### src/rtl/muldiv_seq.sv
// Iterative unsigned multiply/divide unit: one shift-add or restoring-divide step per clock,
// started with a start pulse and finished with a one-cycle done pulse.
module muldiv_seq #(
    parameter int DW = 16,
    parameter int CW = 5
) (
    input  logic          clk,
    input  logic          rst,
    input  logic          start,
    input  logic          op,
    input  logic          abort,
    input  logic [DW-1:0] a,
    input  logic [DW-1:0] b,
    output logic          busy,
    output logic          done,
    output logic [DW-1:0] res_lo,
    output logic [DW-1:0] res_hi,
    output logic          dz,
    output logic [1:0]    state_dbg
);

    // Handshake: start is sampled only when not busy (IDLE or DONE); done is a
    // one-cycle pulse and results stay valid until the next done.
    typedef enum logic [1:0] {
        S_IDLE = 2'd0,
        S_RUN  = 2'd1,
        S_DONE = 2'd2
    } state_t;

    state_t          state, state_nx;
    logic            op_r;
    logic [DW-1:0]   opnd;      // multiplicand (mul) or divisor (div)
    logic [2*DW-1:0] acc;       // {hi, lo}: {product hi, multiplier} or {rem, quo}
    logic [CW-1:0]   cnt;

    logic            accept;
    logic            div_zero;
    logic            last_iter;
    logic [DW:0]     mul_sum;
    logic [2*DW-1:0] mul_next;
    logic [DW:0]     rem_sh;
    logic [DW:0]     trial;
    logic [2*DW-1:0] div_next;
    logic [2*DW-1:0] acc_nx;

    assign accept    = start && (state == S_IDLE || state == S_DONE);
    assign div_zero  = accept && op && (b == '0);
    assign last_iter = (cnt == CW'(DW - 1));

    assign busy      = (state == S_RUN);
    assign done      = (state == S_DONE);
    assign state_dbg = state;

    always_ff @(posedge clk or negedge rst) begin
        if (!rst) state <= S_IDLE;
        else      state <= state_nx;
    end

    always_comb begin
        state_nx = state;
        case (state)
            S_IDLE, S_DONE: begin
                if (start)                state_nx = (op && b == '0) ? S_DONE : S_RUN;
                else if (state == S_DONE) state_nx = S_IDLE;
            end
            S_RUN: begin
                if (abort)          state_nx = S_IDLE;
                else if (last_iter) state_nx = S_DONE;
            end
            default: state_nx = S_IDLE;
        endcase
    end

    // One iteration of each algorithm; the carry out of the add lands in the top bit after the shift.
    always_comb begin
        mul_sum  = {1'b0, acc[2*DW-1:DW]} + {1'b0, opnd};
        mul_next = acc[0] ? {mul_sum, acc[DW-1:1]} : {1'b0, acc[2*DW-1:1]};
        rem_sh   = acc[2*DW-1:DW-1];
        trial    = rem_sh - {1'b0, opnd};
        div_next = trial[DW] ? {rem_sh[DW-1:0], acc[DW-2:0], 1'b0}
                             : {trial[DW-1:0],  acc[DW-2:0], 1'b1};
        acc_nx   = op_r ? div_next : mul_next;
    end

    always_ff @(posedge clk or negedge rst) begin
        if (!rst) begin
            op_r   <= 1'b0;
            opnd   <= '0;
            acc    <= '0;
            cnt    <= '0;
            res_lo <= '0;
            res_hi <= '0;
            dz     <= 1'b0;
        end else if (accept) begin
            op_r <= op;
            opnd <= op ? b : a;
            acc  <= {{DW{1'b0}}, op ? a : b};
            cnt  <= '0;
            if (div_zero) begin
                res_lo <= '1;
                res_hi <= a;
                dz     <= 1'b1;
            end
        end else if (state == S_RUN && !abort) begin
            acc <= acc_nx;
            cnt <= cnt + CW'(1);
            if (last_iter) begin
                res_lo <= acc_nx[DW-1:0];
                res_hi <= acc_nx[2*DW-1:DW];
                dz     <= 1'b0;
            end
        end
    end

endmodule

### config.mk
export PLATFORM = asap7
export DESIGN_NAME = muldiv_seq
export DESIGN_NICKNAME = d
export VERILOG_FILES = /design/src/rtl/muldiv_seq.sv
export SDC_FILE = /design/constraint.sdc
export NUM_CORES = 1
export LEC_CHECK = 0
export BUFFER_PORTS_ARGS = -buffer_cell BUFx2_ASAP7_75t_R
export CORE_ASPECT_RATIO = 1.1
export CORE_MARGIN = 1
export CORE_UTILIZATION = 55
export CORNER = TC
export DETAILED_ROUTE_END_ITERATION = 12
export PLACE_DENSITY = 0.86
export SLEW_MARGIN = 20
export SYNTH_ARGS = -nofsm -noshare
export SYNTH_HDL_FRONTEND = slang
export SYNTH_SLANG_ARGS = --single-unit
### constraint.sdc
# times in ps, capacitances in fF
create_clock -name clk -period 420 [get_ports clk]
set_input_delay 42 -clock clk [delete_from_list [all_inputs] [get_ports clk]]
set_output_delay 42 -clock clk [all_outputs]
set_load 5 [all_outputs]
Word-level counts from Yosys, hierarchy flattened
Cells that the tools add are included.
{"block": "totals", "ff_bits": 89, "in_bits": 37, "out_inout_bits": 37, "elab_cells": 58}
{"block": "op_classes", "n_addsub": 3, "n_eq_ne": 6, "n_mux": 27, "n_reduce_logical": 14}
{"op": "two-way mux 16 bit", "n": 10}
{"op": "two-way mux 32 bit", "n": 5}
{"op": "adder 16 x 16 -> 17 bit", "n": 1}
{"op": "subtractor 17 x 16 -> 17 bit", "n": 1}
{"op": "zero test 16 bit", "n": 1}
{"op": "two-way mux 2 bit", "n": 5}
{"op": "two-way mux 5 bit", "n": 2}
{"op": "adder 5 x 1 -> 5 bit (second input constant)", "n": 1}
{"op": "equality test 5 x 4 -> 1 bit (second input constant)", "n": 1}
{"op": "logical AND 1 bit", "n": 5}
{"op": "two-way mux 1 bit", "n": 4}
{"op": "case mux 2 bit (2 select lines)", "n": 1}
{"op": "nonzero test 2 bit", "n": 2}
{"op": "inequality test 3 x 2 -> 1 bit (second input constant)", "n": 1}
{"op": "inequality test 3 bit (second input constant)", "n": 1}
{"op": "AND reduction 3 bit", "n": 1}
{"op": "equality test 2 x 1 -> 1 bit (second input constant)", "n": 1}
{"op": "equality test 2 bit (second input constant)", "n": 1}
{"op": "zero test 2 bit", "n": 1}
{"op": "inequality test 2 x 1 -> 1 bit (second input constant)", "n": 1}
{"op": "AND reduction 2 bit", "n": 1}
{"op": "OR reduction 2 bit", "n": 1}
{"op": "zero test 1 bit", "n": 1}
{"op": "logical OR 1 bit", "n": 1}

Longest topological paths before layout
Gate-level depths: netlist of run 1.
{"block": "depth", "ltp_word": 7, "ltp_mapped": 12, "ltp_nobuf": 11}

Worst setup path before layout of run 1
Ideal clock, no wire load.
{"block": "synth_timing", "path_type": "reg2reg", "from": "reg opnd[0]", "to": "reg res_hi[1]", "setup_time_ps": 28.2, "arrival_time_ps": 414.7, "required_ps": 391.8, "slack_ps": -23.0, "stages_incl_launch_ff": 13, "n_path_buf": 1, "path_cell_list": "DFFASRHQNx1 -> INVx1 -> AND2x2 -> FAx1 -> MAJx2 -> OA211x2 -> OA21x2 -> OA31x2 -> BUFx6f -> OR3x1 -> OA211x2 -> AO221x1 -> AOI22x1"}
{"block": "synth_between", "elab_chain_cells": 6, "word_cells_on_any_way": 8}
{"element": "from (decl)", "line_no": "32", "source": "logic [DW-1:0] opnd;"}
{"element": "from (signal assigned)", "line_no": "96", "source": "opnd <= op ? b : a;"}
{"element": "subtractor 17 x 16 -> 17 bit / adder 16 x 16 -> 17 bit (equally long branches)", "line_no": "79, 76"}
{"element": "two-way mux 32 bit, on equally long branches", "line_no": "80, 77"}
{"element": "two-way mux 32 bit (*)", "line_no": "82", "source": "acc_nx = op_r ? div_next : mul_next;"}
{"element": "two-way mux 16 bit (*)", "line_no": "107", "source": "if (last_iter) begin"}
{"element": "two-way mux 16 bit (*)", "line_no": "104", "source": "end else if (state == S_RUN && !abort) begin"}
{"element": "two-way mux 16 bit (*)", "line_no": "94", "source": "end else if (accept) begin"}
{"element": "to (signal assigned)", "line_no": "109", "source": "res_hi <= acc_nx[2*DW-1:DW];"}
{"element": "to (decl)", "line_no": "17", "source": "output logic [DW-1:0] res_hi,"}
Every way passes the cells marked *; elsewhere a longest branch is shown, timed or not. The select of a mux whose other input is x is not followed.
A chain may end at the register's enable or synchronous reset.

Final worst setup path of run 1
{"block": "layout_timing", "from": "reg opnd[0]", "to": "reg acc[0]"}
{"block": "layout_between", "elab_chain_cells": 5}
{"element": "subtractor 17 x 16 -> 17 bit", "line_no": "79", "source": "trial = rem_sh - {1'b0, opnd};"}
{"element": "two-way mux 32 bit", "line_no": "80", "source": "div_next = trial[DW] ? {rem_sh[DW-1:0], acc[DW-2:0], 1'b0}"}
{"element": "two-way mux 32 bit", "line_no": "82"}
{"element": "two-way mux 32 bit", "line_no": "104"}
{"element": "two-way mux 32 bit", "line_no": "94"}
{"element": "to (signal assigned)", "line_no": "97", "source": "acc <= {{DW{1'b0}}, op ? a : b};"}
{"element": "to (signal assigned)", "line_no": "105", "source": "acc <= acc_nx;"}
{"element": "to (decl)", "line_no": "33", "source": "logic [2*DW-1:0] acc;"}
No other way between the ends. The select of a mux whose other input is x is not followed.

==> impl_metrics.tcl, run 1 <==
set metrics [dict create \
    m3_length_um 1481 \
    rows 55 \
    clock-sinks 89 \
    cts_tree "done" \
    mostFrequentLayoutCells "DFFASRHQNx1 (89), TIEHIx1 (89), INVx1 (85), BUFx2 (77), AND2x2 (70)" \
    synth.top_cell.area_share_pct 29.98 \
    synth_ff_type "DFFASRHQNx1" \
    endpoint_kind "register" \
    status "complete, but fails checks" \
    clkSlewWorstSetupHoldPaths_ps 28 \
    synth_area_um2 112.5 \
    core_area_um2 202.1 \
    slew_violations 0 \
    violations "setup timing" \
    fin_nets 1082 \
    yosysSeqAreaShare_pct 29.98 \
    grt_pass1_vias 8105 \
    clk_latency_ps 66 \
    cts.path.max_buffers 2 \
    worstPathRequired_ps 481 \
    cts_inserted_buffers 9 \
    dr.pass1.iters 4 \
    overflow 0 \
    power.density_nw_per_um2 10890 \
    dieArea_um2 265.9 \
    arrival_ps 484 \
    rsz0062_at_grt "true" \
    initial_core_util_pct 55.69 \
    io_buffers 73 \
    min_period_ps 423.4 \
    syn_to_final_growth_pct 13.86 \
    hold_violations 0 \
    relSlewSlack_pct 47.68 \
    fin_skew_ps 5.115 \
    routed_via_density 7.812 \
    ant_nets 0 \
    power.leakage_uw 0.1024 \
    dieHeight_um 17.00 \
    syn_area_per_cell_um2 0.1307 \
    cp-start-kind "register" \
    die_w_um 15.64 \
    fill_cells 953 \
    m2Wirelength_um 815 \
    io-pin-count 74 \
    ys.warnings.count 1 \
    synth_largest_area_cell "DFFASRHQNx1" \
    drtIter0Drc 172 \
    wl_per_cell_um 2.378 \
    grt_pass1_wl_um 4175 \
    synthArstFlopShare_pct 100.0 \
    grt_usage_pct 12.33 \
    drc 0 \
    holdWs_ps 2.999 \
    tightestPinTransition_ps 167.4 \
    path_class "register to register" \
    setup_viol 3 \
    dp_hpwl_um 2138 \
    ys_top_cells_by_area "DFFASRHQNx1 (30%), XNOR2x2 (6.3%), OA211x2 (5.6%)" \
    htreeDepth 3 \
    ir_drop_mv 3.372 \
    routed_wl_um 2754 \
    grt_max_degree 54 \
    drive_gt1_share_pct 42.18 \
    hp-class "input pin to register" \
    power_uw 1395 \
    gp_congestion 0.5903 \
    fmax_ghz 2.362 \
    placed_cells 1129 \
    period_share_pct 100.8 \
    crit_fanout 8 \
    postSynthCellCount 861 \
    setup_slack_ps -3.352 \
    ys_seq_elements 89 \
    via_count 9046 \
    maxCapViolations 0 \
    routed.top_layer "M5" \
    synth_cell_type_count 52 \
    dr_wl_m4_um 363 \
    fin_cells 1158 \
    root_buffer "BUFx4" \
    diodes 0 \
]
==> synth_stat cells (all sizes together) (2+ instances only) <==
cell type  instances
OA22               5
FA                 2
AO32              15
AO21              57
OR4               10
OAI21             47
OA211             54
OAI22              6
OA222              2
NOR3               3
AND5               2
XNOR2             55
OR3               38
XOR2              11
NAND2             58
MAJ               14
INV               91
OA31               3
BUF               69
AOI22             14
OA21              29
AOI21             17
OR2               25
AND2              72
AO221              6
AO22               8
DFFASRHQN         89
NOR2              12
AND4               7
NAND3              2
OR5                7
AOI221             3
AND3              22
==> routing by layer <==
metal | GRT usage, % | vias up
M3 | 28.14 | 826
M1 | - | 3242
M5 | 2.954 | 0
M6 | 0 | 0
M4 | 2.758 | 84
M2 | 25.72 | 4894
M7 | 0 | -
==> repair_timing <==
item,4_1_cts,5_1_grt
resized for setup,0,6
setup buffers,1,9
hold buffers,2,0
pin swaps,0,10
endpoints found under the setup margin,4,24
endpoints found under the hold margin,7,0
cloned,0,1
==> logic make-up (layout without fill, tap and decap cells) <==
group                    after synthesis  in the layout  share of synthesized area [%]
AO/OA/AOI/OAI                        271            271                          28.19
AND/OR/NAND/NOR                      258            258                          21.01
buffers and inverters                160            259                          9.224
flip-flops                            89             89                          29.98
XOR/XNOR                              66             66                          9.548
adder cells (fa/ha/maj)               16             16                          2.008
other                                  1             89                        0.03887
==> critical path, stage by stage (launching register included) <==
cell	delay, ps
DFFASRHQNx1	64
INVx1	17
AND2x2	23
FAx1	25
MAJx2	37
OA211x2	39
OA21x2	28
OA31x2	36
NOR2x1	23
BUFx6f	24
BUFx3	19
AOI22x1	13
OA211x2	45
AO21x1	23
==> registers in the layout, summed over array words and instances, names as in the netlist <==
register and cells:
state_dbg 2, res_lo 16, dz 1, op_r 1, opnd 16, res_hi 16, acc 32, cnt 5
==> layout make-up <==
class,instances,area [um2],share of cell area [%]
tie cells,89,3.893,3.038
clock inverters,5,0.6998,0.5461
flip-flops and latches,89,33.74,26.33
multi-input cells,611,68.44,53.41
inverters,91,4.141,3.231
repair buffers,152,12.96,10.11
well taps,110,3.208,2.503
clock buffers,11,1.064,0.8306
==> worst paths after layout <==
kind | from | endpoint | slack, ps | cells after the start
hold / removal | a[2] | res_hi[2]$_DFFE_PN0P_ | 3 | 3
setup / recovery | opnd[0]$_DFFE_PN0P_ | acc[0]$_DFFE_PN0P_ | -3 | 13
max in group asynchronous | rst | acc[31]$_DFFE_PN0P_ | 295 | 3
hold reg to reg | res_lo[2]$_DFFE_PN0P_ | res_lo[2]$_DFFE_PN0P_ | 54 | 1
setup reg to reg | opnd[0]$_DFFE_PN0P_ | acc[0]$_DFFE_PN0P_ | -3 | 13
min in group asynchronous | rst | res_hi[3]$_DFFE_PN0P_ | 14 | 2
==> metrics by stage <==
step           utilization [%]  worst slack, ps  area, um2  TNS, ps
2_1_floorplan                -           -22.41      116.5   -65.59
3_3_place_gp             61.85            2.302      125.0        0
3_5_place_dp             61.85           -2.890      125.0   -3.794
4_1_cts                  62.87          0.03819      127.1        0
5_1_grt                  63.41           -8.233      128.1   -62.12
6_report                 63.41           -3.352      128.1   -6.912
==> where the power goes <==
group          switching [uW]  leakage, uW  internal, uW  total, uW
Combinational             449       0.0851           472        922
Clock                    91.7      0.00180          50.4        142
Sequential               57.9       0.0154           273        331
Total                     599        0.102           796       1400
(Power assumes the default switching activity.)
==> run 2: changes to the inputs <==
--- a/config.mk
+++ b/config.mk
@@ -13,3 +13,3 @@
 export DETAILED_ROUTE_END_ITERATION = 12
-export PLACE_DENSITY = 0.86
+export PLACE_DENSITY = 0.8
 export SLEW_MARGIN = 20
==> constraint.sdc (replaced) <==
# times in ps, capacitances in fF
create_clock -name clk -period 420 [get_ports clk]
set_input_delay 84 -clock clk [delete_from_list [all_inputs] [get_ports clk]]
set_output_delay 84 -clock clk [all_outputs]
set_load 5 [all_outputs]
==> impl_metrics.tcl, run 2 (synthesis results as in run 1) <==
set metrics [dict create \
    status "complete, but fails checks" \
    switching_share_pct 41.82 \
    fin_nets 1103 \
    seq_power_share_pct 23.4 \
    crit_fanout 3 \
    drive_gt1_share_pct 43.31 \
    period_share_pct 103.1 \
    path_class "register to register" \
    path_cells "BUFx3, NOR2x2, FAx1, MAJx2, MAJx2, OA221x2, OA21x2, OA211x2, XOR2x2, OA21x2, OR3x1, AO221x1" \
    power.density_nw_per_um2 10970 \
    tightestPinTransition_ps 170.5 \
    syn_to_final_growth_pct 15.43 \
    dieHeight_um 17.00 \
    clock_power_share_pct 10.1 \
    largest_reg_flops 32 \
    power_frac_comb_pct 66.5 \
    arrival_ps 481 \
    routed_wl_um 2689 \
    initial_core_util_pct 55.69 \
    critPathBufInv 1 \
    cts_inserted_buffers 9 \
    ir_drop_mv 2.776 \
    clkSlewWorstSetupHoldPaths_ps 28 \
    maxCapViolations 0 \
    core_area_um2 202.1 \
    die_w_um 15.64 \
    endpoint_kind "register" \
    power.leakage_uw 0.1064 \
    cp_slowest_cell "DFFASRHQNx1" \
    gp_congestion 0.5813 \
    holdWs_ps 38.13 \
    fmax_ghz 2.310 \
    ant_nets 0 \
    hp-class "input pin to asynchronous set/reset pin" \
    root_buffer "BUFx4" \
    crit_family "compound AO/OA/AOI/OAI gates" \
    grt_pass1_vias 7877 \
    grt_usage_pct 12.15 \
    final_cell_area_um2 129.9 \
    dieArea_um2 265.9 \
    fin_skew_ps 5.260 \
    dpl_cell_area_um2 125.8 \
    min_period_ps 432.9 \
    cts.path.max_buffers 2 \
    dpl_worst_slack_ps -9.064 \
    power_switching_uw 595.9 \
    via_count 9028 \
    drtIter0Drc 204 \
    hold_violations 0 \
    worstPathRequired_ps 468 \
    violations "setup timing" \
    cp-start-kind "register" \
    setup_slack_ps -12.89 \
    clock-sinks 89 \
    dp_hpwl_um 2083 \
    slew_violations 0 \
    wl_per_cell_um 2.281 \
    clk_latency_ps 66 \
    relSlewSlack_pct 46.73 \
    dr.pass1.iters 4 \
    worstRegToRegCells 12 \
    drc 0 \
    routed_via_density 7.657 \
    internal_power_uw 828.7 \
    setup_viol 12 \
    cp.depth 12 \
    io-pin-count 74 \
    mostFrequentLayoutCells "DFFASRHQNx1 (89), TIEHIx1 (89), BUFx3 (88), INVx1 (85), BUFx2 (74)" \
    cts_tree "done" \
    overflow 0 \
    htreeDepth 3 \
    rsz0062_at_grt "true" \
    regMostFlops "acc" \
    slowest_delay_ps 67 \
    io_buffers 73 \
    grt_pass1_wl_um 4119 \
    diodes 0 \
    fill_cells 1041 \
    cts_hold_buf 0 \
    rows 55 \
    grt_max_degree 54 \
]
run 2: cell count changes in the layout (fill, tap and decap cells not counted):
cell	previous run	this run
AND2x2	70	69
AND2x4	2	3
BUFx2	77	74
BUFx3	65	88
BUFx6f	11	13
CKINVDCx6p67	1	0
INVx3	4	5
INVx5	1	0
run 2: cell type report:
cell class / instances / area, um2 / area share (%)
flip-flops and latches: 89 / 33.74 / 25.97
repair buffers: 173 / 14.84 / 11.43
clock buffers: 12 / 1.268 / 0.9764
clock inverters: 4 / 0.3208 / 0.2469
well taps: 110 / 3.208 / 2.469
inverters: 91 / 4.141 / 3.187
multi-input cells: 611 / 68.50 / 52.73
tie cells: 89 / 3.893 / 2.997
run 2: routing by layer:
metal  global-route usage (%)  vias to the layer above  share of wire, %  wire, um
M1                          -                     3286                 -         -
M2                      27.32                     4983                33       875
M3                      26.81                      694                53      1428
M4                      2.461                       65                12       324
M5                      2.208                        0               2.2        60
M6                          0                        0                 0         0
M7                          0                        -                 0         0
run 2: repair_timing:
action	4_1_cts	5_1_grt
setup endpoints to repair	8	26
gates resized for setup	1	7
hold endpoints to repair	0	0
pin swaps	10	28
setup buffers	7	17
run 2: per-stage QoR:
stage               instances  util [%]  setup TNS (ps)  power, uW
finish                   1179     64.29          -59.52       1425
global route             1179     64.29          -202.7       1466
CTS                      1162     63.35          -11.00       1387
detailed placement       1139     62.23          -15.60       1236
global placement         1139     62.23          -2.035       1231
floorplan                 949         -          -65.59       1103
run 2: final timing paths:
| path | startpoint | end | slack [ps] |
|---|---|---|---|
| max in group asynchronous | rst | res_hi[10]$_DFFE_PN0P_ | 272 |
| worst min-delay path | rst | acc[3]$_DFFE_PN0P_ | 38 |
| min in group clk | a[8] | res_hi[8]$_DFFE_PN0P_ | 42 |
| worst min register to register | res_lo[3]$_DFFE_PN0P_ | res_lo[3]$_DFFE_PN0P_ | 55 |
| worst max register to register | acc[16]$_DFFE_PN0P_ | res_hi[13]$_DFFE_PN0P_ | -13 |
| worst max-delay path | acc[16]$_DFFE_PN0P_ | res_hi[13]$_DFFE_PN0P_ | -13 |
run 2: power groups by stage:
stage,Sequential (uW),Combinational [uW],Clock [uW]
CTS,338,905,144
finish,333,948,144
floorplan,319,784,0
global placement,344,887,0
global route,336,979,150
detailed placement,345,891,0
==> run 3: changes to the inputs <==
Settings changed: RECOVER_POWER from default to 100.
==> impl_metrics.tcl, run 3 (synthesis results as in run 1) <==
set metrics [dict create \
    mostFrequentLayoutCells "DFFASRHQNx1 (89), TIEHIx1 (89), INVx1 (85), BUFx3 (85), BUFx2 (78)" \
    rows 55 \
    largest_reg_flops 32 \
    crit_fanout 3 \
    path_class "register to register" \
    grt_usage_pct 12.15 \
    fmax_ghz 2.318 \
    violations "setup timing" \
    m2Wirelength_um 874 \
    cp-start-kind "register" \
    diodes 0 \
    worstPathRequired_ps 468 \
    drtIter0Drc 211 \
    rsz0062_at_grt "true" \
    syn_to_final_growth_pct 15.33 \
    clkSlewWorstSetupHoldPaths_ps 26 \
    gp_congestion 0.5813 \
    htreeDepth 3 \
    path_cells "BUFx3, NOR2x2, FAx1, MAJx2, MAJx2, OA221x2, OA21x2, OA211x2, XOR2x2, OA21x2, OR3x1, AO221x1" \
    busiest_layer "M2" \
    hp-class "input pin to register" \
    dr_wl_m4_um 329 \
    m4_usage_pct 2.461 \
    die_w_um 15.64 \
    dpl_worst_slack_ps -9.064 \
    fill_cells 1044 \
    clk_latency_ps 66 \
    core_area_um2 202.1 \
    min_period_ps 431.4 \
    grt_max_degree 54 \
    cp_slowest_cell "DFFASRHQNx1" \
    ant_nets 0 \
    grt_use_m2_pct 27.32 \
    cts.path.max_buffers 2 \
    maxCapViolations 0 \
    dr.pass1.iters 4 \
    m3_length_um 1422 \
    io-pin-count 74 \
    dieArea_um2 265.9 \
    fin_skew_ps 5.567 \
    clock-sinks 89 \
    period_share_pct 102.7 \
    power.leakage_uw 0.1062 \
    cts_hold_buf 0 \
    drive_gt1_share_pct 43.31 \
    grt_pass1_wl_um 4119 \
    cts_tree "done" \
    tightestPinTransition_ps 241.6 \
    slowest_delay_ps 67 \
    root_buffer "BUFx4" \
    r2r_slack_ps -11 \
    slew_violations 0 \
    setup_viol 11 \
    grt_pass1_vias 7877 \
    via_count 9095 \
    routed_via_density 7.714 \
    initial_core_util_pct 55.69 \
    grtUsagem3_pct 26.81 \
    power.density_nw_per_um2 10980 \
    relSlewSlack_pct 24.51 \
    cts_inserted_buffers 9 \
    status "complete, but fails checks" \
    power_uw 1424 \
    overflow 0 \
    routed_wl_um 2688 \
    regMostFlops "acc" \
    drc 0 \
    endpoint_kind "register" \
    hold_violations 0 \
    fin_nets 1103 \
    critPathBufInv 1 \
    dieHeight_um 17.00 \
    setup_slack_ps -11.36 \
    crit_family "compound AO/OA/AOI/OAI gates" \
    wl_per_cell_um 2.280 \
    dp_hpwl_um 2083 \
    io_buffers 73 \
    arrival_ps 479 \
    ir_drop_mv 2.778 \
]
-- run 3: cell count changes in the layout (fill, tap and decap cells not counted) --
cell | previous run | this run
BUFx2 | 74 | 78
BUFx3 | 88 | 85
BUFx6f | 13 | 12
-- run 3: power by group --
group	total [uW]	leakage, uW	internal (uW)	switching, uW
Sequential	333	0.0154	273	59.7
Clock	144	0.00188	57.5	86.7
Combinational	947	0.0888	498	450
-- run 3: layout make-up --
type / instances / area (um2) / share of cell area (%)
Clock inverter: 4 / 0.3208 / 0.2471
Tap cell: 110 / 3.208 / 2.471
Inverter: 91 / 4.141 / 3.190
Multi-Input combinational cell: 611 / 68.50 / 52.77
Clock buffer: 12 / 1.268 / 0.9773
Timing Repair Buffer: 173 / 14.73 / 11.35
Sequential cell: 89 / 33.74 / 25.99
Tie cell: 89 / 3.893 / 2.999
-- run 3: path summary, 6_finish.rpt --
path,start,end,depth (start not counted)
max in group asynchronous,rst,res_hi[15]$_DFFE_PN0P_,2
min reg2reg,res_lo[2]$_DFFE_PN0P_,res_lo[2]$_DFFE_PN0P_,1
max,acc[16]$_DFFE_PN0P_,res_hi[13]$_DFFE_PN0P_,12
min,a[8],res_hi[8]$_DFFE_PN0P_,2
max reg2reg,acc[16]$_DFFE_PN0P_,res_hi[13]$_DFFE_PN0P_,12
min in group asynchronous,rst,acc[3]$_DFFE_PN0P_,1
-- run 3: timing repair --
item,CTS,global route
setup buffers,7,17
gates cloned,0,0
pin swaps,10,28
gates resized for setup,1,7
endpoints found under the setup margin,8,26
-- run 3: metal layers --
layer / part of all wire (%) / vias up
M1: - / 3287
M6: 0 / 0
M3: 53 / 728
M7: 0 / -
M2: 33 / 5007
M5: 2.3 / 0
M4: 12 / 73
-- run 3: stage by stage --
step	setup TNS (ps)	cells	utilization, %	cell area, um2	hold WS (ps)
5_1_grt	-203.4	1179	64.23	129.8	38.71
2_1_floorplan	-65.59	949	-	116.5	54.75
4_1_cts	-11.00	1162	63.35	128.0	40.34
3_3_place_gp	-2.035	1139	62.23	125.8	56.09
6_report	-54.41	1179	64.23	129.8	41.55
3_5_place_dp	-15.60	1139	62.23	125.8	56.40
